==> config.mk <==
export PLATFORM = ihp-sg13g2
export DESIGN_NAME = turn_sequencer_flat
export DESIGN_NICKNAME = d
export VERILOG_FILES = /design/src/rtl/game_pkg.sv /design/src/rtl/turn_sequencer_if.sv /design/src/rtl/turn_timer.sv /design/src/rtl/turn_sequencer.sv /design/src/flat_wrapper.sv
export SDC_FILE = /design/constraint.sdc
export NUM_CORES = 1
export LEC_CHECK = 0
export ABC_AREA = 1
export BUFFER_PORTS_ARGS = -buffer_cell sg13g2_buf_2
export CORE_UTILIZATION = 60
export DETAILED_ROUTE_END_ITERATION = 12
export GPL_TIMING_DRIVEN = 1
export PLACE_DENSITY = 0.83
export RECOVER_POWER = 50
export SLEW_MARGIN = 20
export SYNTH_ARGS = -nofsm -noshare
export SYNTH_HDL_FRONTEND = slang
export SYNTH_SLANG_ARGS = --single-unit
==> constraint.sdc <==
create_clock -name clk -period 4.45 [get_ports clk]
set_input_delay 0.6675 -clock clk [delete_from_list [all_inputs] [get_ports clk]]
set_output_delay 0.6675 -clock clk [all_outputs]
set_load 0.02 [all_outputs]
==> src/rtl/game_pkg.sv <==
// Shared types and widths for the turn sequencer.
// Side encoding, HP/power widths and the sequencer state enum.
package game_pkg;

    localparam int HP_W  = 10;
    localparam int PWR_W = 7;

    localparam logic SIDE_DOG = 1'b0;
    localparam logic SIDE_CAT = 1'b1;

    typedef enum logic [2:0] {
        ST_IDLE   = 3'd0,
        ST_WAIT   = 3'd1,
        ST_CHARGE = 3'd2,
        ST_LAUNCH = 3'd3,
        ST_FLIGHT = 3'd4,
        ST_APPLY  = 3'd5,
        ST_DONE   = 3'd6
    } seq_state_t;

    // HP never wraps below zero
    function automatic logic [HP_W-1:0] hp_sub(
        input logic [HP_W-1:0] hp,
        input logic [HP_W-1:0] dmg
    );
        return (hp > dmg) ? hp - dmg : '0;
    endfunction

endpackage

==> src/rtl/turn_sequencer_if.sv <==
// Launch handshake between the turn sequencer and the projectile engine.
// The sequencer is the master; the engine answers with launch_ready.
interface turn_sequencer_if;
    import game_pkg::*;

    logic             launch_valid;
    logic             launch_ready;
    logic [PWR_W-1:0] launch_power;
    logic             launch_dir;

    modport master (
        output launch_valid,
        output launch_power,
        output launch_dir,
        input  launch_ready
    );

    modport slave (
        input  launch_valid,
        input  launch_power,
        input  launch_dir,
        output launch_ready
    );

endinterface

==> src/rtl/turn_timer.sv <==
// Turn timeout down-counter: expired rises after TURN_TIMEOUT run cycles.
// clear reloads the counter; it holds at zero until cleared.
module turn_timer #(
    parameter int TURN_TIMEOUT = 500000000
) (
    input  logic clk,
    input  logic rst_n,
    input  logic clear,
    input  logic run,
    output logic expired
);

    localparam int CW = $clog2(TURN_TIMEOUT);
    localparam logic [CW-1:0] LOAD = CW'(TURN_TIMEOUT - 1);

    logic [CW-1:0] cnt;

    always_ff @(posedge clk or negedge rst_n) begin
        if (!rst_n) begin
            cnt <= LOAD;
        end else if (clear) begin
            cnt <= LOAD;
        end else if (run && cnt != '0) begin
            cnt <= cnt - 1'b1;
        end
    end

    assign expired = run && (cnt == '0);

endmodule

==> src/rtl/turn_sequencer.sv <==
// Sequences one player turn: arm, charge, launch, flight, damage, done.
// Owns both HP registers consumed by the game FSM.
module turn_sequencer
    import game_pkg::*;
#(
    parameter int POWER_MAX    = 100,
    parameter int CHARGE_DIV   = 500000,
    parameter int TURN_TIMEOUT = 500000000,
    parameter int HP_INIT      = 100,
    parameter int DMG_HIT      = 10,
    parameter int DMG_CRIT     = 25
) (
    input  logic              clk,
    input  logic              rst_n,
    input  logic              start_game,
    input  logic              next_turn,
    input  logic              dog_turn,
    input  logic              cat_turn,
    input  logic              fire_local,
    input  logic              fire_remote,
    turn_sequencer_if.master  launch,
    input  logic              impact_valid,
    input  logic              impact_hit,
    input  logic              impact_crit,
    output logic [HP_W-1:0]   hp_dog,
    output logic [HP_W-1:0]   hp_cat,
    output logic              turn_done_dog,
    output logic              turn_done_cat,
    output logic [PWR_W-1:0]  charge_level,
    output logic [2:0]        seq_state
);

    localparam logic [2:0] S_IDLE   = ST_IDLE;
    localparam logic [2:0] S_WAIT   = ST_WAIT;
    localparam logic [2:0] S_CHARGE = ST_CHARGE;
    localparam logic [2:0] S_LAUNCH = ST_LAUNCH;
    localparam logic [2:0] S_FLIGHT = ST_FLIGHT;
    localparam logic [2:0] S_APPLY  = ST_APPLY;
    localparam logic [2:0] S_DONE   = ST_DONE;

    localparam int DW = (CHARGE_DIV > 1) ? $clog2(CHARGE_DIV) : 1;
    localparam logic [DW-1:0]    DIV_LAST = DW'(CHARGE_DIV - 1);
    localparam logic [PWR_W-1:0] PMAX     = PWR_W'(POWER_MAX);
    localparam logic [HP_W-1:0]  HP_LOAD  = HP_W'(HP_INIT);
    localparam logic [HP_W-1:0]  D_HIT    = HP_W'(DMG_HIT);
    localparam logic [HP_W-1:0]  D_CRIT   = HP_W'(DMG_CRIT);

    logic [2:0]       state;
    logic [2:0]       state_nxt;
    logic             side;
    logic             armed;
    logic             fire;
    logic [DW-1:0]    div_cnt;
    logic             tick;
    logic [PWR_W-1:0] pwr;
    logic [PWR_W-1:0] pwr_nxt;
    logic             hit_q;
    logic             crit_q;
    logic             sg_q;
    logic             sg_rise;
    logic             expired;
    logic             enter_wait;
    logic             apply;
    logic [HP_W-1:0]  dmg;
    logic [HP_W-1:0]  tgt_new;

    turn_timer #(
        .TURN_TIMEOUT(TURN_TIMEOUT)
    ) u_timer (
        .clk     (clk),
        .rst_n   (rst_n),
        .clear   (state == S_IDLE),
        .run     ((state == S_WAIT) || (state == S_CHARGE)),
        .expired (expired)
    );

    assign fire    = (side == SIDE_DOG) ? fire_local : fire_remote;
    assign tick    = (state == S_CHARGE) && (div_cnt == DIV_LAST);
    assign sg_rise = start_game && !sg_q;

    always_comb begin
        pwr_nxt = pwr;
        if (tick && pwr < PMAX) begin
            pwr_nxt = pwr + 1'b1;
        end
    end

    always_comb begin
        state_nxt = state;
        case (state)
            S_IDLE:   if (next_turn && (dog_turn || cat_turn)) state_nxt = S_WAIT;
            S_WAIT:   if (expired) state_nxt = S_DONE;
                      else if (armed && fire) state_nxt = S_CHARGE;
            S_CHARGE: if (expired || !fire) state_nxt = S_LAUNCH;
            S_LAUNCH: if (launch.launch_ready) state_nxt = S_FLIGHT;
            S_FLIGHT: if (impact_valid) state_nxt = S_APPLY;
            S_APPLY:  state_nxt = S_DONE;
            S_DONE:   if (!next_turn) state_nxt = S_IDLE;
            default:  state_nxt = S_IDLE;
        endcase
        // turn withdrawn by the game FSM before completion
        if (!next_turn && state != S_IDLE && state != S_DONE) begin
            state_nxt = S_IDLE;
        end
    end

    assign enter_wait = (state == S_IDLE) && (state_nxt == S_WAIT);
    assign apply      = (state == S_APPLY) && (state_nxt == S_DONE);

    always_comb begin
        dmg = '0;
        if (hit_q) begin
            dmg = crit_q ? D_CRIT : D_HIT;
        end
        tgt_new = hp_sub((side == SIDE_DOG) ? hp_cat : hp_dog, dmg);
    end

    always_ff @(posedge clk or negedge rst_n) begin
        if (!rst_n) begin
            state   <= S_IDLE;
            side    <= SIDE_DOG;
            armed   <= 1'b0;
            div_cnt <= '0;
            pwr     <= '0;
        end else begin
            state <= state_nxt;
            if (enter_wait) begin
                side    <= dog_turn ? SIDE_DOG : SIDE_CAT;
                armed   <= 1'b0;
                div_cnt <= '0;
                pwr     <= '0;
            end else begin
                if (state == S_WAIT && !fire) armed <= 1'b1;
                if (state == S_CHARGE) begin
                    div_cnt <= tick ? '0 : div_cnt + 1'b1;
                    pwr     <= pwr_nxt;
                end
            end
        end
    end

    always_ff @(posedge clk or negedge rst_n) begin
        if (!rst_n) begin
            hit_q  <= 1'b0;
            crit_q <= 1'b0;
        end else if (state == S_FLIGHT && impact_valid) begin
            hit_q  <= impact_hit;
            crit_q <= impact_crit;
        end
    end

    always_ff @(posedge clk or negedge rst_n) begin
        if (!rst_n) begin
            launch.launch_valid <= 1'b0;
            launch.launch_power <= '0;
            launch.launch_dir   <= 1'b0;
            turn_done_dog       <= 1'b0;
            turn_done_cat       <= 1'b0;
        end else begin
            launch.launch_valid <= (state_nxt == S_LAUNCH);
            if (state != S_LAUNCH && state_nxt == S_LAUNCH) begin
                launch.launch_power <= pwr_nxt;
                launch.launch_dir   <= side;
            end
            turn_done_dog <= (state != S_DONE) && (state_nxt == S_DONE)
                             && (side == SIDE_DOG);
            turn_done_cat <= (state != S_DONE) && (state_nxt == S_DONE)
                             && (side == SIDE_CAT);
        end
    end

    // a new game reload wins over damage landing in the same cycle
    always_ff @(posedge clk or negedge rst_n) begin
        if (!rst_n) begin
            sg_q   <= 1'b0;
            hp_dog <= HP_LOAD;
            hp_cat <= HP_LOAD;
        end else begin
            sg_q <= start_game;
            if (sg_rise) begin
                hp_dog <= HP_LOAD;
                hp_cat <= HP_LOAD;
            end else if (apply) begin
                if (side == SIDE_DOG) hp_cat <= tgt_new;
                else                  hp_dog <= tgt_new;
            end
        end
    end

    assign charge_level = pwr;
    assign seq_state    = state;

endmodule

==> src/flat_wrapper.sv <==
// flat-port wrapper written by rule: the top's interface ports become plain ports
module turn_sequencer_flat import game_pkg::*;
#(
    parameter int POWER_MAX    = 100,
    parameter int CHARGE_DIV   = 500000,
    parameter int TURN_TIMEOUT = 500000000,
    parameter int HP_INIT      = 100,
    parameter int DMG_HIT      = 10,
    parameter int DMG_CRIT     = 25
)
  (clk, rst_n, start_game, next_turn, dog_turn, cat_turn, fire_local, fire_remote, impact_valid, impact_hit, impact_crit, hp_dog, hp_cat, turn_done_dog, turn_done_cat, charge_level, seq_state, launch_launch_valid, launch_launch_power, launch_launch_dir, launch_launch_ready);
  turn_sequencer_if launch_i ();
  input  logic clk;
  input  logic rst_n;
  input  logic start_game;
  input  logic next_turn;
  input  logic dog_turn;
  input  logic cat_turn;
  input  logic fire_local;
  input  logic fire_remote;
  input  logic impact_valid;
  input  logic impact_hit;
  input  logic impact_crit;
  output logic [HP_W-1:0] hp_dog;
  output logic [HP_W-1:0] hp_cat;
  output logic turn_done_dog;
  output logic turn_done_cat;
  output logic [PWR_W-1:0] charge_level;
  output logic [2:0] seq_state;
  output wire logic [$bits(launch_i.launch_valid)-1:0] launch_launch_valid;
  output wire logic [$bits(launch_i.launch_power)-1:0] launch_launch_power;
  output wire logic [$bits(launch_i.launch_dir)-1:0] launch_launch_dir;
  input wire logic [$bits(launch_i.launch_ready)-1:0] launch_launch_ready;
  assign launch_launch_valid = launch_i.launch_valid;
  assign launch_launch_power = launch_i.launch_power;
  assign launch_launch_dir = launch_i.launch_dir;
  assign launch_i.launch_ready = launch_launch_ready;
  turn_sequencer #(.POWER_MAX(POWER_MAX), .CHARGE_DIV(CHARGE_DIV), .TURN_TIMEOUT(TURN_TIMEOUT), .HP_INIT(HP_INIT), .DMG_HIT(DMG_HIT), .DMG_CRIT(DMG_CRIT)) u_core (.clk(clk), .rst_n(rst_n), .start_game(start_game), .next_turn(next_turn), .dog_turn(dog_turn), .cat_turn(cat_turn), .fire_local(fire_local), .fire_remote(fire_remote), .launch(launch_i), .impact_valid(impact_valid), .impact_hit(impact_hit), .impact_crit(impact_crit), .hp_dog(hp_dog), .hp_cat(hp_cat), .turn_done_dog(turn_done_dog), .turn_done_cat(turn_done_cat), .charge_level(charge_level), .seq_state(seq_state));
endmodule
==> ihp-sg13g2_excerpts/config.mk <==
# Some lines of ihp-sg13g2/config.mk
# A value set with ?= is a default, which the design's own settings replace.
export DONT_USE_CELLS += \
sg13g2_lgcp_1 \
sg13g2_sighold \
sg13g2_slgcp_1 \
sg13g2_dfrbp_2
export MIN_ROUTING_LAYER    ?= Metal2
export MAX_ROUTING_LAYER    ?= Metal5
==> ihp-sg13g2_excerpts/tech.lef <==
# Some lines of ihp-sg13g2/lef/sg13g2_tech.lef
LAYER Metal1
  TYPE ROUTING ;
  DIRECTION HORIZONTAL ;
  PITCH 0.42 ;
  WIDTH 0.16 ;
END Metal1
LAYER Metal2
  TYPE ROUTING ;
  DIRECTION VERTICAL ;
  PITCH 0.48 ;
  WIDTH 0.20 ;
END Metal2
LAYER Metal3
  TYPE ROUTING ;
  DIRECTION HORIZONTAL ;
  PITCH 0.42 ;
  WIDTH 0.20 ;
END Metal3
LAYER Metal4
  TYPE ROUTING ;
  DIRECTION VERTICAL ;
  PITCH 0.48 ;
  WIDTH 0.20 ;
END Metal4
LAYER Metal5
  TYPE ROUTING ;
  DIRECTION HORIZONTAL ;
  PITCH 0.42 ;
  WIDTH 0.20 ;
END Metal5
# Some lines of ihp-sg13g2/lef/sg13g2_stdcell.lef
SITE CoreSite
  CLASS CORE ;
  SIZE 0.48 BY 3.78 ;
END CoreSite
==> ihp-sg13g2_excerpts/setRC.tcl <==
# Some lines of ihp-sg13g2/setRC.tcl
# kohm/um and pF/um, for estimates until the routed wires are extracted.
set_layer_rc -layer Metal2 -resistance 2.53519E-03 -capacitance 1.69121E-04
set_layer_rc -layer Metal3 -resistance 1.54329E-03 -capacitance 1.82832E-04
set_layer_rc -layer Metal4 -resistance 6.31424E-04 -capacitance 1.66454E-04
set_layer_rc -layer Metal5 -resistance 6.84051E-04 -capacitance 8.57431E-05
set_wire_rc -signal -resistance 2.07259E-03 -capacitance 1.73072E-04
set_wire_rc -clock -resistance 2.48603E-03 -capacitance 1.44812E-04
==> ihp-sg13g2_excerpts/cells.lib <==
/* An excerpt, not the whole library; the values are those that the flow read. It holds, for a
   selection of cell families, the type with the most instances after synthesis of run 1. It also
   covers part of the worst setup path after synthesis of run 1. Some of that path's arcs have their
   delay table, in full. Everything else is left out. */
/* ihp-sg13g2/lib/sg13g2_stdcell_typ_1p20V_25C.lib */
library (sg13g2_stdcell_typ_1p20V_25C) {
  delay_model : table_lookup;
  capacitive_load_unit (1,pf);
  leakage_power_unit : "1pW";
  time_unit : "1ns";
  voltage_unit : "1V";
  nom_temperature : 25;
  nom_voltage : 1.2;
  operating_conditions (sg13g2_stdcell_typ_1p20V_25C) {
    process : 1;
    temperature : 25;
    voltage : 1.2;
  }
  lu_table_template (TIMING_DELAY_7x7ds1) {
    variable_1 : input_net_transition;
    variable_2 : total_output_net_capacitance;
  }
  cell (sg13g2_a21oi_1) {
    area : 9.072;
    cell_leakage_power : 114.477;
    pin (Y) {
      direction : "output";
      function : "!((A1*A2)+B1)";
    }
    pin (A1) {
      direction : "input";
      capacitance : 0.00301392;
      rise_capacitance : 0.00298592;
      fall_capacitance : 0.00304192;
    }
    pin (A2) {
      direction : "input";
      capacitance : 0.00304949;
      rise_capacitance : 0.00309582;
      fall_capacitance : 0.00300316;
    }
    pin (B1) {
      direction : "input";
      capacitance : 0.00287829;
      rise_capacitance : 0.0029488;
      fall_capacitance : 0.00280779;
    }
  }
  cell (sg13g2_buf_4) {
    area : 14.5152;
    pin (X) {
      direction : "output";
      function : "A";
      timing () {
        related_pin : "A";
        timing_sense : positive_unate;
        timing_type : combinational;
        cell_fall (TIMING_DELAY_7x7ds1) {
          index_1 ("0.0186, 0.0966, 0.174, 0.3294, 0.6408, 1.263, 2.5074");
          index_2 ("0.001, 0.0936, 0.156, 0.2592, 0.432, 0.72, 1.2");
          values ( \
            "0.0624446, 0.126646, 0.162059, 0.219971, 0.3164, 0.47678, 0.744084", \
            "0.0998451, 0.165055, 0.200625, 0.258456, 0.354944, 0.515315, 0.782426", \
            "0.124525, 0.191821, 0.227359, 0.285247, 0.381483, 0.541902, 0.809068", \
            "0.159644, 0.231784, 0.267445, 0.325087, 0.421314, 0.581694, 0.848629", \
            "0.206049, 0.287523, 0.324136, 0.381138, 0.476863, 0.636349, 0.903047", \
            "0.260422, 0.356317, 0.393672, 0.451581, 0.546171, 0.704788, 0.970741", \
            "0.316414, 0.433542, 0.476436, 0.536923, 0.632485, 0.792146, 1.05667" \
          );
        }
      }
    }
    pin (A) {
      direction : "input";
      capacitance : 0.00370215;
      rise_capacitance : 0.0038592;
      fall_capacitance : 0.00354511;
    }
  }
  cell (sg13g2_dfrbpq_1) {
    area : 48.9888;
    cell_leakage_power : 510.516;
    pin (Q) {
      direction : "output";
      function : "IQ";
    }
    pin (CLK) {
      direction : "input";
      capacitance : 0.00276968;
      rise_capacitance : 0.00296935;
      fall_capacitance : 0.00253673;
    }
    pin (D) {
      direction : "input";
      capacitance : 0.00141962;
      rise_capacitance : 0.00140953;
      fall_capacitance : 0.00142972;
    }
    pin (RESET_B) {
      direction : "input";
      capacitance : 0.00508666;
      rise_capacitance : 0.00509659;
      fall_capacitance : 0.00507838;
    }
    ff (IQ,IQN) {
      clear : "RESET_B'";
      clocked_on : "CLK";
      next_state : "D";
    }
  }
  cell (sg13g2_inv_1) {
    area : 5.4432;
    cell_leakage_power : 63.0032;
    pin (Y) {
      direction : "output";
      function : "!(A)";
    }
    pin (A) {
      direction : "input";
      capacitance : 0.00286745;
      rise_capacitance : 0.0029192;
      fall_capacitance : 0.00281571;
    }
  }
  cell (sg13g2_nand2_1) {
    area : 7.2576;
    cell_leakage_power : 81.2456;
    pin (Y) {
      direction : "output";
      function : "!(A*B)";
      timing () {
        related_pin : "B";
        timing_sense : negative_unate;
        timing_type : combinational;
        cell_fall (TIMING_DELAY_7x7ds1) {
          index_1 ("0.0186, 0.0966, 0.174, 0.3294, 0.6408, 1.263, 2.5074");
          index_2 ("0.001, 0.0234, 0.039, 0.0648, 0.108, 0.18, 0.3");
          values ( \
            "0.0350609, 0.128175, 0.191859, 0.297118, 0.473446, 0.766725, 1.25585", \
            "0.0596944, 0.16506, 0.229528, 0.335047, 0.5114, 0.805367, 1.2942", \
            "0.0739712, 0.196359, 0.264002, 0.370969, 0.547623, 0.84148, 1.33094", \
            "0.0923331, 0.247586, 0.323694, 0.43819, 0.618674, 0.913244, 1.40263", \
            "0.116725, 0.327295, 0.421046, 0.55329, 0.750662, 1.05624, 1.54838", \
            "0.151386, 0.445147, 0.56843, 0.735453, 0.970356, 1.31214, 1.83084", \
            "0.202186, 0.606791, 0.781096, 1.00635, 1.30755, 1.72415, 2.31785" \
          );
        }
      }
    }
    pin (A) {
      direction : "input";
      capacitance : 0.00288593;
      rise_capacitance : 0.00292764;
      fall_capacitance : 0.00284422;
    }
    pin (B) {
      direction : "input";
      capacitance : 0.00297812;
      rise_capacitance : 0.00309603;
      fall_capacitance : 0.0028602;
    }
  }
  cell (sg13g2_nor2_1) {
    area : 7.2576;
    cell_leakage_power : 82.9235;
    pin (Y) {
      direction : "output";
      function : "!(A+B)";
    }
    pin (A) {
      direction : "input";
      capacitance : 0.00304068;
      rise_capacitance : 0.00301218;
      fall_capacitance : 0.00306918;
    }
    pin (B) {
      direction : "input";
      capacitance : 0.00291906;
      rise_capacitance : 0.00299277;
      fall_capacitance : 0.00284534;
    }
  }
  cell (sg13g2_nor2_2) {
    area : 10.8864;
    pin (Y) {
      direction : "output";
      function : "!(A+B)";
      timing () {
        related_pin : "B";
        timing_sense : negative_unate;
        timing_type : combinational;
        cell_rise (TIMING_DELAY_7x7ds1) {
          index_1 ("0.0186, 0.0966, 0.174, 0.3294, 0.6408, 1.263, 2.5074");
          index_2 ("0.001, 0.0234, 0.039, 0.0648, 0.108, 0.18, 0.3");
          values ( \
            "0.0310609, 0.0993172, 0.144975, 0.219761, 0.344584, 0.552478, 0.899323", \
            "0.0515849, 0.133242, 0.179925, 0.255235, 0.380412, 0.588677, 0.935714", \
            "0.062146, 0.161613, 0.212425, 0.289809, 0.415365, 0.623506, 0.970105", \
            "0.0767924, 0.204997, 0.266687, 0.354271, 0.486423, 0.696637, 1.04305", \
            "0.0960221, 0.26652, 0.346924, 0.456857, 0.612191, 0.839146, 1.19266", \
            "0.121341, 0.34647, 0.454533, 0.599503, 0.797765, 1.07213, 1.46405", \
            "0.153764, 0.45101, 0.594452, 0.790402, 1.05603, 1.41106, 1.90204" \
          );
        }
      }
    }
    pin (A) {
      direction : "input";
      capacitance : 0.00580332;
      rise_capacitance : 0.0057576;
      fall_capacitance : 0.00584904;
    }
    pin (B) {
      direction : "input";
      capacitance : 0.00560432;
      rise_capacitance : 0.00575112;
      fall_capacitance : 0.00545751;
    }
  }
}
# Cells and area after synthesis of run 1, for the excerpt's cell types
# lib_cell count total_area_um2
set synth_cells_by_type {}
lappend synth_cells_by_type {nand2_1 113 820.1}
lappend synth_cells_by_type {dfrbpq_1 94 4604.9}
lappend synth_cells_by_type {inv_1 87 473.6}
lappend synth_cells_by_type {nor2_1 46 333.8}
lappend synth_cells_by_type {a21oi_1 39 353.8}
lappend synth_cells_by_type {buf_4 3 43.5}
lappend synth_cells_by_type {nor2_2 2 21.8}
lappend synth_cells_by_type {{other types (23)} 241 2424.0}
lappend synth_cells_by_type {{all cells} 625 9075.6}

# Cell delays on the worst setup path before layout of run 1
# OpenSTA, ideal clock, no wires.
dict set report synth_launch {
  path_type {reg-to-reg}
  launch_clock_arrival_ns 0.0000
}
# lib_cell pins edge_in_out input_transition_ns fanout output_load_pF arc_delay_ns t_out_ns
set synth_arcs {}
lappend synth_arcs {dfrbpq_1 {CLK -> Q} {rise -> rise} 0.0000 4 0.0174 0.1952 0.1952}
lappend synth_arcs {nand2_2 {A -> Y} {rise -> fall} 0.0803 3 0.0111 0.0700 0.2652}
lappend synth_arcs {nor3_2 {C -> Y} {fall -> rise} 0.0552 4 0.0117 0.1061 0.3713}
lappend synth_arcs {nand3_1 {A -> Y} {rise -> fall} 0.1129 3 0.0112 0.1416 0.5129}
lappend synth_arcs {nor3_2 {C -> Y} {fall -> rise} 0.1259 4 0.0120 0.1279 0.6407}
lappend synth_arcs {nand3_1 {A -> Y} {rise -> fall} 0.1246 5 0.0161 0.1796 0.8204}
lappend synth_arcs {nor3_2 {C -> Y} {fall -> rise} 0.1723 4 0.0116 0.1367 0.9571}
lappend synth_arcs {nand3_1 {A -> Y} {rise -> fall} 0.1286 4 0.0142 0.1680 1.1251}
lappend synth_arcs {nand2_1 {A -> Y} {fall -> rise} 0.1511 1 0.0058 0.0728 1.1979}
lappend synth_arcs {a21oi_2 {A1 -> Y} {rise -> fall} 0.0582 2 0.0083 0.0668 1.2647}
lappend synth_arcs {nor2_2 {B -> Y} {fall -> rise} 0.0720 3 0.0088 0.0719 1.3366}
lappend synth_arcs {nand3_1 {A -> Y} {rise -> fall} 0.0626 1 0.0036 0.0745 1.4112}
lappend synth_arcs {buf_4 {A -> X} {fall -> fall} 0.0681 6 0.0228 0.1014 1.5126}
lappend synth_arcs {buf_8 {A -> X} {fall -> fall} 0.0337 10 0.0284 0.0799 1.5926}
lappend synth_arcs {nand3_1 {A -> Y} {fall -> rise} 0.0267 1 0.0031 0.0342 1.6268}
lappend synth_arcs {nand2_1 {B -> Y} {rise -> fall} 0.0476 1 0.0014 0.0461 1.6729}
dict set report synth_path_end {
  arrival_time_ns 1.6729
  t_required_ns 4.3307
  setup_slack_ns 2.6578
}

==> metrics.cfg, run 1 <==
[outcome]
status = complete, but fails checks
failed_checks = fanout limit

[global_route]
grt_pass1_wl_um = 26800
grt_pass1_vias = 4407
grt_usage_pct = 9.15
antenna_found_initial = 0
grt_max_degree = 17
grt_overflow = 0

[sta]
drv_fanout = 1
maxSlewViolCount = 0
finalSetupTns_ps = 0
skew_ps = 6.23
fmax_mhz = 411
period_needed_ps = 2430
rsz0062_at_grt = false
whs_ps = 282
worstMarginPinSlew_ps = 367
timing.final.crit_share_pct = 54.7
hold_viol = 0
setup_viol = 0
relSlewSlack_pct = 85.4

[drt]
vias_per_cell = 6.24
drcViolationCount = 0
drt_iter0_drc = 270
ant_nets = 0
wl_metal4_um = 796
wl_metal3_um = 6700
routed_wl_um = 15900
post_drt_wl_per_cell_um = 22.5
drt-metal2-wl_um = 8400
first_pass_iters = 4
vias = 4425

[floorplan]
num_tap_cells = 0
die_y_um = 158
die_x_um = 158
initial_core_util_pct = 61.3
dieArea_mm2 = 0.0250
core-area_mm2 = 0.0148
rows = 32
design.portCount = 53

[worst_setup_path]
start_kind = register
cp_data_required_time_ps = 4670
arrival_ps = 2650
crit_fanout = 8
path_class = reg -> reg
cp-end-kind = register

[final_layout]
fin_area_mm2 = 0.00991
syn2layout_area_growth_pct = 9.18
finalNetCount = 721
final_cell_mix = nand2_1 (113), dfrbpq_1 (94), inv_1 (89)
num-fill-cells = 764
final_common_cell = nand2_1
diodes = 0
drive_above_1_share_pct = 7.05
post-route-util_pct = 66.9

[place]
place_area_mm2 = 0.00957
io_buffers = 52
place_congestion = 0.542
dp_hpwl_um = 12400

[power]
leakage_nw = 348
power.density_mw_per_mm2 = 256
ir_drop_mv = 6.50

[synth]
ys_seq_elements = 94
syn_inst = 625
synth_fp_nets = 637
seq_area_frac_synth_pct = 50.7
ys_warn_count = 1
yosysTopAreaCellShare_pct = 50.7
netlist_area_mm2 = 0.00908
synth.distinct_cells = 30
post_synth_main_area_contributors = dfrbpq_1 (51%), nand2_1 (9.0%), nand3_1 (5.5%)
synth.avg_cell_area_um2 = 14.5
yosysTopAreaCell = dfrbpq_1

[clocking]
post-cts-setup-buffers = 0
clock-root-buffer = buf_4
clkTransAtPathRegs_ps = 30
clockBufferDepth = 2
insertion_delay_ps = 340
htree_levels = 4
ctsHoldBuffers = 0
cts_resized = 0
cts_tree = built
cts_sinks = 94
numCtsBuffers = 17

[job]
maxCapViolCount = 0

[hold_path]
hold_path_class = reg -> reg

-- synthesized netlist by cell type --
cell and instances:
nor4_1 9, xnor2_1 15, nand2_2 4, dfrbpq_1 94, nor2b_1 7, nand3_1 55
nand4_1 11, buf_2 3, a21o_1 1, nand2b_1 25, o21ai_1 35, and2_1 12
a21oi_2 1, nor2_2 2, buf_8 3, a22oi_1 2, inv_2 2, buf_1 12
nor3_1 30, nor3_2 4, nor2_1 46, nand3b_1 3, nand2_1 113, inv_1 87
or4_1 1, mux2_1 2, a21oi_1 39, inv_4 1, a221oi_1 3, buf_4 3
-- critical path, cell delays in order, from the launching register on --
cell	delay, ps
dfrbpq_1	220
nand2_2	80
nor3_2	120
nand3_1	170
nor3_2	160
nand3_1	230
nor3_2	170
nand3_1	240
nand2_1	100
a21oi_2	80
nor2_2	90
nand3_1	260
buf_1	220
nand2_2	90
nand2_1	60
nand2_1	40
-- where the power goes --
group | total, mW | switching, mW | internal (mW)
Combinational | 0.706 | 0.483 | 0.223
Clock | 0.476 | 0.204 | 0.272
Sequential | 1.35 | 0.0588 | 1.30
Total | 2.54 | 0.746 | 1.79
-- per-layer routing --
metal / global-route usage (%) / part of all wire (%) / up-vias
Metal1: - / - / 2268
Metal2: 23.8 / 53 / 2007
Metal5: 0 / 0.22 / -
Metal3: 13.6 / 42 / 146
Metal4: 0.423 / 5.0 / 4
-- cell families after synthesis --
logic type | synth area share, %
muxes | 0.400
AOI/OAI and AO/OA | 8.42
and+or+nand+nor | 30.0
buffers and inverters | 8.02
DFF | 50.7
xor gates and xnor gates | 2.40
-- path summary, 6_finish.rpt --
check | end | depth (start not counted) | slack [ps] | from
min | u_core.u_timer.cnt[13] | 2 | 280 | u_core.u_timer.cnt[13]
min reg2reg | u_core.u_timer.cnt[13] | 2 | 280 | u_core.u_timer.cnt[13]
max reg2reg | u_core.hp_dog[4] | 15 | 2020 | u_core.u_timer.cnt[0]
max in group asynchronous | u_core.u_timer.cnt[2] | 5 | 2840 | rst_n
max | u_core.hp_dog[4] | 15 | 2020 | u_core.u_timer.cnt[0]
min in group asynchronous | u_core.launch.launch_power[4] | 1 | 610 | rst_n
-- cell type report --
class                   instances  area, µm²  share of cell area (%)
multi-input cells             420       3740                    37.8
clock buffers                  17        392                    3.96
repair buffers                 86        659                    6.65
flip-flops and latches         94       4600                    46.5
clock inverters                 2       10.9                   0.110
inverters                      90        499                    5.04
-- per-stage QoR --
step | power [mW] | worst slack [ps] | instances
final | 2.54 | 2020 | 709
after global routing | 2.68 | 1740 | 709
after CTS | 2.55 | 2050 | 709
after detailed placement | 2.07 | 2060 | 690
after global placement | 2.05 | 2180 | 690
after floorplan | 1.87 | 2660 | 625
-- flip-flops by register name, indices dropped and copies added, names as in the netlist --
signal,flops
u_core.armed,1
u_core.charge_level,7
u_core.crit_q,1
u_core.div_cnt,19
u_core.hit_q,1
u_core.hp_cat,10
u_core.hp_dog,10
u_core.launch.launch_dir,1
u_core.launch.launch_power,7
u_core.launch.launch_valid,1
u_core.seq_state,3
u_core.sg_q,1
u_core.side,1
u_core.turn_done_cat,1
u_core.turn_done_dog,1
u_core.u_timer.cnt,29
(Power assumes the default switching activity.)
==> run 2, diff against run 1 <==
--- a/config.mk
+++ b/config.mk
@@ -7,10 +7,10 @@
 export LEC_CHECK = 0
 export ABC_AREA = 1
 export BUFFER_PORTS_ARGS = -buffer_cell sg13g2_buf_2
-export CORE_UTILIZATION = 60
+export CORE_UTILIZATION = 59
 export DETAILED_ROUTE_END_ITERATION = 12
 export GPL_TIMING_DRIVEN = 1
-export PLACE_DENSITY = 0.83
+export PLACE_DENSITY = 0.82
 export RECOVER_POWER = 50
 export SLEW_MARGIN = 20
 export SYNTH_ARGS = -nofsm -noshare
==> constraint.sdc (replaced) <==
create_clock -name clk -period 2.3 [get_ports clk]
set_input_delay 0.345 -clock clk [delete_from_list [all_inputs] [get_ports clk]]
set_output_delay 0.345 -clock clk [all_outputs]
set_load 0.02 [all_outputs]
==> run 2 against run 1 <==
  * Critical path type unchanged
  * The run still ends with fanout limit unresolved
  * Setup slack worse by 1900 ps
  * Non-clock buffer count is 20 higher
  * Clock skew grew 2.4 ps
  * Largest power group unchanged
  * Clock power grew 91%
  * Sequential cell count did not move
  * Cell area increased by 2.1%
==> metrics.cfg, run 2 (synthesized netlist as in run 1, its figures left out) <==
[floorplan]
die_y_um = 159  ; +0.66%
die_x_um = 159  ; +0.66%
initial_core_util_pct = 60.8  ; -0.48 points
core-area_mm2 = 0.0149  ; +0.78%
num_tap_cells = 0  ; unchanged
dieArea_mm2 = 0.0253  ; +1.3%
design.portCount = 53  ; unchanged
rows = 32  ; unchanged

[final_layout]
num-fill-cells = 745  ; -2.5%
drive_above_1_share_pct = 9.05  ; +2.0 points
diodes = 0  ; unchanged
final_common_cell = nand2_1
multi_input_area_mm2 = 0.00377  ; +0.78%
seq_area_mm2 = 0.00460  ; unchanged
syn2layout_area_growth_pct = 11.4
final_cells = 729  ; +2.8%
finalNetCount = 741  ; +2.8%
largest-register = u_core.u_timer.cnt
final_cell_mix = nand2_1 (111), dfrbpq_1 (94), inv_1 (89)
reg_top3 = u_core.u_timer.cnt x29, u_core.div_cnt x19
post-route-util_pct = 67.8  ; +0.85 points
largest_reg_flops = 29  ; unchanged

[drt]
vias = 4407  ; -0.41%
routed_wl_um = 16100  ; +0.98%
drcViolationCount = 0  ; unchanged
drt_iter0_drc = 299  ; +11%
first_pass_iters = 4  ; unchanged
vias_per_cell = 6.05  ; -3.1%
post_drt_wl_per_cell_um = 22.1  ; -1.8%
ant_nets = 0  ; unchanged

[sta]
fmax_mhz = 461  ; +12%
whs_ps = 109  ; -174 ps
worstMarginPinSlew_ps = 346  ; -20.8 ps
relSlewSlack_pct = 86.2  ; +0.83 points
finalSetupTns_ps = 0  ; unchanged
period_needed_ps = 2170  ; -264 ps
timing.final.crit_share_pct = 94.4  ; +40 points
skew_ps = 8.66  ; +2.43 ps
maxSlewViolCount = 0  ; unchanged
hold_viol = 0  ; unchanged
drv_fanout = 1  ; unchanged
setup_viol = 0  ; unchanged

[hold_path]
hold_path_startpoint = start_game
holdPathEnd = u_core.sg_q
hold_path_class = in -> reg
holdPathStages = 1  ; -1

[power]
ir_drop_mv = 10.8  ; +66%
leakage_nw = 348  ; about the same
power.density_mw_per_mm2 = 487  ; +90%

[outcome]
status = complete, but fails checks
failed_checks = fanout limit

[worst_setup_path]
cp_data_required_time_ps = 2510  ; -2160 ps
r2r_start = u_core.u_timer.cnt[0]
arrival_ps = 2380  ; -270 ps
crit_fanout = 8  ; unchanged
crit_path_max_incr_delay_ps = 220  ; -40 ps
path_class = reg -> reg
cp-end-kind = register
reg2reg_depth = 16  ; +1
cp_slowest_cell = dfrbpq_1
cp_common_cell = nand3_1
start_kind = register
crit_chain = nand2_2 -> nor3_2 -> nand3_1 -> nor3_2 -> nand3_1 -> buf_2 -> nor3_2 -> nand3_1 -> nand2_1 -> a21oi_2 -> nor2_2 -> nand3_1 -> buf_1 -> buf_1 -> nand3_1 -> nand2_1
worstReg2RegEnd = u_core.hp_cat[4]
rrSetupSlack_ps = 130  ; -1890 ps

[global_route]
grtUsagemetal4_pct = 0.195  ; -0.23 points
grt_overflow = 0  ; unchanged
grt_max_degree = 17  ; unchanged
antenna_found_initial = 0  ; unchanged
metal3_usage_pct = 13.1  ; -0.53 points
grt_busiest_layer = Metal2
grt_use_metal2_pct = 23.1  ; -0.67 points
grt_usage_pct = 8.79  ; -0.37 points
grt_pass1_wl_um = 26900  ; +0.51%
grt_pass1_vias = 4451  ; +1.0%

[job]
maxCapViolCount = 0  ; unchanged

[clocking]
cts_sinks = 94  ; unchanged
clock-root-buffer = buf_4
insertion_delay_ps = 330  ; about the same
clkTransAtPathRegs_ps = 40  ; about the same
htree_levels = 4  ; unchanged
clockBufferDepth = 2  ; unchanged
ctsHoldBuffers = 0  ; unchanged
cts_tree = built
numCtsBuffers = 17  ; unchanged

[place]
io_buffers = 52  ; unchanged
dp_hpwl_um = 12600  ; +1.9%
dp.cells = 703  ; +1.9%
place_congestion = 0.545  ; +0.63%

[run 2: through the flow]
stage	setup slack, ps	power (mW)	instance area, µm²
after global placement	238	3.98	9660
after detailed placement	127	4.03	9660
after CTS	123	4.95	10100
after global routing	-66.1	5.20	10100
after floorplan	508	3.62	9080
final	129	4.93	10100
[run 2: metal layers]
| metal | wire [µm] | vias to the layer above |
|---|---|---|
| Metal5 | 0 | - |
| Metal4 | 698 | 0 |
| Metal3 | 6750 | 128 |
| Metal2 | 8640 | 1968 |
| Metal1 | - | 2311 |
[run 2: worst max-delay path by stage]
stage / from / end / slack (ps) / cells past startpoint
6_report: u_core.u_timer.cnt[0] / u_core.hp_cat[4] / 130 / 16
5_1_grt: u_core.u_timer.cnt[0] / u_core.u_timer.cnt[15] / -70 / 15
4_1_cts: u_core.u_timer.cnt[0] / u_core.hp_dog[4] / 120 / 14
3_5_place_dp: u_core.u_timer.cnt[0] / u_core.hp_dog[4] / 130 / 14
3_3_place_gp: u_core.u_timer.cnt[0] / u_core.u_timer.cnt[17] / 240 / 14
2_1_floorplan: u_core.u_timer.cnt[0] / u_core.hp_cat[7] / 510 / 15
[run 2: timing repair]
| item | in CTS | in global routing |
|---|---|---|
| gates resized for setup | 0 | 5 |
| setup endpoints to repair | 0 | 48 |
| setup buffers | 0 | 7 |
[run 2: layout make-up]
cell class / instances / area share [%]
Sequential cell: 94 / 45.5
Clock inverter: 2 / 0.108
Inverter: 90 / 4.93
Timing Repair Buffer: 106 / 8.25
Clock buffer: 17 / 3.88
Multi-Input combinational cell: 420 / 37.3
[run 2: worst max-delay path, delay by kind of cell (launching register included)]
kind                   cells  cell delay [ps]
buffers and inverters      3              440
AND/OR/NAND/NOR           12             1300
flip-flops                 1              220
AO/OA/AOI/OAI              1               70
[run 2: power breakdown]
part	internal (mW)	switching (mW)
logic	0.461	0.942
registers	2.51	0.107
clock network	0.526	0.385
==> run 3, diff against run 2 <==
--- a/config.mk
+++ b/config.mk
@@ -5,12 +5,11 @@
 export SDC_FILE = /design/constraint.sdc
 export NUM_CORES = 1
 export LEC_CHECK = 0
-export ABC_AREA = 1
 export BUFFER_PORTS_ARGS = -buffer_cell sg13g2_buf_2
-export CORE_UTILIZATION = 59
+export CORE_UTILIZATION = 60
 export DETAILED_ROUTE_END_ITERATION = 12
 export GPL_TIMING_DRIVEN = 1
-export PLACE_DENSITY = 0.82
+export PLACE_DENSITY = 0.83
 export RECOVER_POWER = 50
 export SLEW_MARGIN = 20
 export SYNTH_ARGS = -nofsm -noshare
==> run 3 against run 2 <==
  * The flow still finishes with violations (fanout limit)
  * Clock skew decreased by 2.2 ps
  * Global-route usage rose by 0.71 points
  * Setup slack better by 310 ps
  * Wire length rose by 11%
  * Maximum frequency is 17% higher
  * Sequential share of layout area decreased by 1.5 points
  * Die area grew 3.5%
  * Clock power rose by 2%
==> metrics.cfg, run 3 <==
[drt]
drcViolationCount = 0  ; unchanged
routed_wl_um = 17800  ; +11%
drt-metal2-wl_um = 9740  ; +13%
ant_nets = 0  ; unchanged
vias_per_cell = 6.65  ; +10%
post_drt_wl_per_cell_um = 26.2  ; +19%
vias = 4515  ; +2.5%
wl_metal3_um = 7070  ; +4.8%
wl_metal4_um = 986  ; +41%
drt_iter0_drc = 399  ; +33%
first_pass_iters = 6  ; +2

[sta]
setup_viol = 0  ; unchanged
period_needed_ps = 1860  ; -310 ps
maxSlewViolCount = 0  ; unchanged
timing.final.crit_share_pct = 80.9  ; -13 points
finalSetupTns_ps = 0  ; unchanged
skew_ps = 6.45  ; -2.22 ps
rsz0062_at_grt = false
fmax_mhz = 537  ; +17%
worstMarginPinSlew_ps = 429  ; +83.1 ps
finalWorstSetupSlack_ps = 439  ; +310 ps
hold_viol = 0  ; unchanged
relSlewSlack_pct = 82.9  ; -3.3 points
drv_fanout = 1  ; unchanged

[synth]
synth.distinct_cells = 30  ; unchanged
seq_area_frac_synth_pct = 47.8  ; -3.0 points
netlist_area_mm2 = 0.00964  ; +6.3%
post_synth_main_area_contributors = dfrbpq_1 (48%), mux2_1 (5.3%), nand2_1 (4.2%)
synth.avg_cell_area_um2 = 15.9  ; +9.8%
synth_fp_nets = 617  ; -3.1%
yosysTopAreaCell = dfrbpq_1
ys_warn_count = 1  ; unchanged
synth_most_common_cell = dfrbpq_1
yosysTopAreaCellShare_pct = 47.8  ; -3.0 points
ys_seq_elements = 94  ; unchanged
syn_inst = 605  ; -3.2%
ys_top_cells_by_count = dfrbpq_1 (94), nand2_1 (56), nor2_1 (53), o21ai_1 (44), a21oi_1 (38)
synth_flop_cell = dfrbpq_1

[global_route]
antenna_found_initial = 0  ; unchanged
grt_pass1_wl_um = 29000  ; +7.8%
grt_usage_pct = 9.50  ; +0.71 points
grt_max_degree = 17  ; unchanged
grt_pass1_vias = 4408  ; -0.97%
grt_overflow = 0  ; unchanged

[worst_setup_path]
crit_path_max_incr_delay_ps = 400  ; +180 ps
cp_slowest_cell = nand4_1
crit_chain = buf_2 -> buf_1 -> nor2_1 -> nand3_1 -> and2_1 -> a21o_1 -> nand4_1 -> o21ai_1
path_class = reg -> reg
cp-end-kind = register
arrival_ps = 2050  ; -330 ps
start_kind = register
cp_data_required_time_ps = 2490  ; -20 ps
path_buf_inv = 2  ; -1
cp_top_family = simple AND/OR/NAND/NOR gates
crit_fanout = 8  ; unchanged

[clocking]
cts_resized = 0  ; unchanged
htree_levels = 4  ; unchanged
insertion_delay_ps = 340  ; about the same
post-cts-setup-buffers = 0  ; unchanged
numCtsBuffers = 17  ; unchanged
cts_tree = built
clkTransAtPathRegs_ps = 40  ; about the same
cts_sinks = 94  ; unchanged
clock-root-buffer = buf_4
clockBufferDepth = 2  ; unchanged
ctsHoldBuffers = 0  ; unchanged

[place]
place_congestion = 0.472  ; -13%
place_ws_ps = 458  ; +330 ps
dp_hpwl_um = 13900  ; +10%
io_buffers = 52  ; unchanged

[power]
power_frac_comb_pct = 18.4  ; -10 points
p_seq_share_pct = 59.1  ; +6.1 points
total_switching_power_uw = 951  ; -34%
p_sw_share_pct = 23.0  ; -6.0 points
clkPwrFrac_pct = 22.4  ; +3.9 points
intPower_mw = 3.18  ; -9.1%
leakage_nw = 382  ; +9.6%
power.density_mw_per_mm2 = 395  ; -19%
ir_drop_mv = 4.88  ; -55%

[outcome]
failed_checks = fanout limit
status = complete, but fails checks

[floorplan]
rows = 33  ; +3.1%
num_tap_cells = 0  ; unchanged
die_x_um = 162  ; +1.7%
design.portCount = 53  ; unchanged
die_y_um = 162  ; +1.7%
core-area_mm2 = 0.0157  ; +5.5%
dieArea_mm2 = 0.0262  ; +3.5%
initial_core_util_pct = 61.2  ; +0.42 points

[hold_path]
hold_path_class = in -> reg

[final_layout]
reg_top3 = u_core.u_timer.cnt x29, u_core.div_cnt x19
largest_reg_flops = 29  ; unchanged
largest-register = u_core.u_timer.cnt
final_common_cell = dfrbpq_1
post-route-util_pct = 66.4  ; -1.4 points
finalNetCount = 691  ; -6.7%
drive_above_1_share_pct = 8.39  ; -0.66 points
syn2layout_area_growth_pct = 8.45
final_cell_mix = dfrbpq_1 (94), buf_1 (59), nand2_1 (56)
diodes = 0  ; unchanged

[job]
maxCapViolCount = 0  ; unchanged

==> run 3: cell count changes in the layout (fill, tap and decap cells not counted), sizes merged, moves of 13 or more <==
| cell | before | now |
|---|---|---|
| nand2 | 117 | 56 |
| inv | 92 | 36 |
| mux2 | 2 | 28 |
| nand3 | 55 | 34 |
| nor3 | 34 | 17 |
| buf | 123 | 108 |
| xor2 | 0 | 13 |
==> run 3: area by class of cell <==
class                           count  area [µm²]
Fill cell                         776        5290
Sequential cell                    94        4600
Multi-Input combinational cell    441        4550
Timing Repair Buffer               91         719
Clock buffer                       17         392
Inverter                           34         185
Clock inverter                      2        10.9
==> run 3: logic make-up (layout without fill, tap and decap cells) <==
family,count (synthesis),count (layout),synth area share (%)
AND/OR/NAND/NOR,271,271,25.5
AO/OA/AOI/OAI,109,109,11.4
flip-flops,94,94,47.8
buffers and inverters,70,144,5.10
XOR/XNOR,33,33,4.97
multiplexers,28,28,5.27
==> run 3: final timing paths <==
check,start,end,slack (ps),cells past startpoint
setup / recovery,u_core.side,u_core.hp_dog[4],440,8
min in group asynchronous,rst_n,u_core.u_timer.cnt[18],260,1
max in group asynchronous,rst_n,u_core.div_cnt[17],1360,4
setup reg to reg,u_core.side,u_core.hp_dog[4],440,8
hold reg to reg,u_core.u_timer.cnt[28],u_core.u_timer.cnt[28],280,2
hold / removal,dog_turn,u_core.side,170,2
==> run 3: layer usage <==
metal	share of wire [%]	track usage (%)
Metal4	5.5	0.399
Metal2	55	26.0
Metal3	40	13.1
Metal5	0.090	0
==> run 3: per-stage QoR <==
stage / hold WS, ps / power (mW) / cell area (µm²) / std cells
finish: 166 / 4.13 / 10500 / 679
global route: 144 / 4.29 / 10500 / 679
CTS: 119 / 4.15 / 10500 / 679
detailed placement: 276 / 3.22 / 10100 / 660
global placement: 273 / 3.18 / 10100 / 660
floorplan: 262 / 3.01 / 9640 / 605
==> run 3: power groups by stage <==
stage / Clock [mW] / Sequential [mW] / Combinational, mW
2_1_floorplan: 0 / 2.45 / 0.554
4_1_cts: 0.943 / 2.44 / 0.762
6_report: 0.926 / 2.44 / 0.761
3_3_place_gp: 0 / 2.46 / 0.725
5_1_grt: 1.00 / 2.45 / 0.840
3_5_place_dp: 0 / 2.47 / 0.758
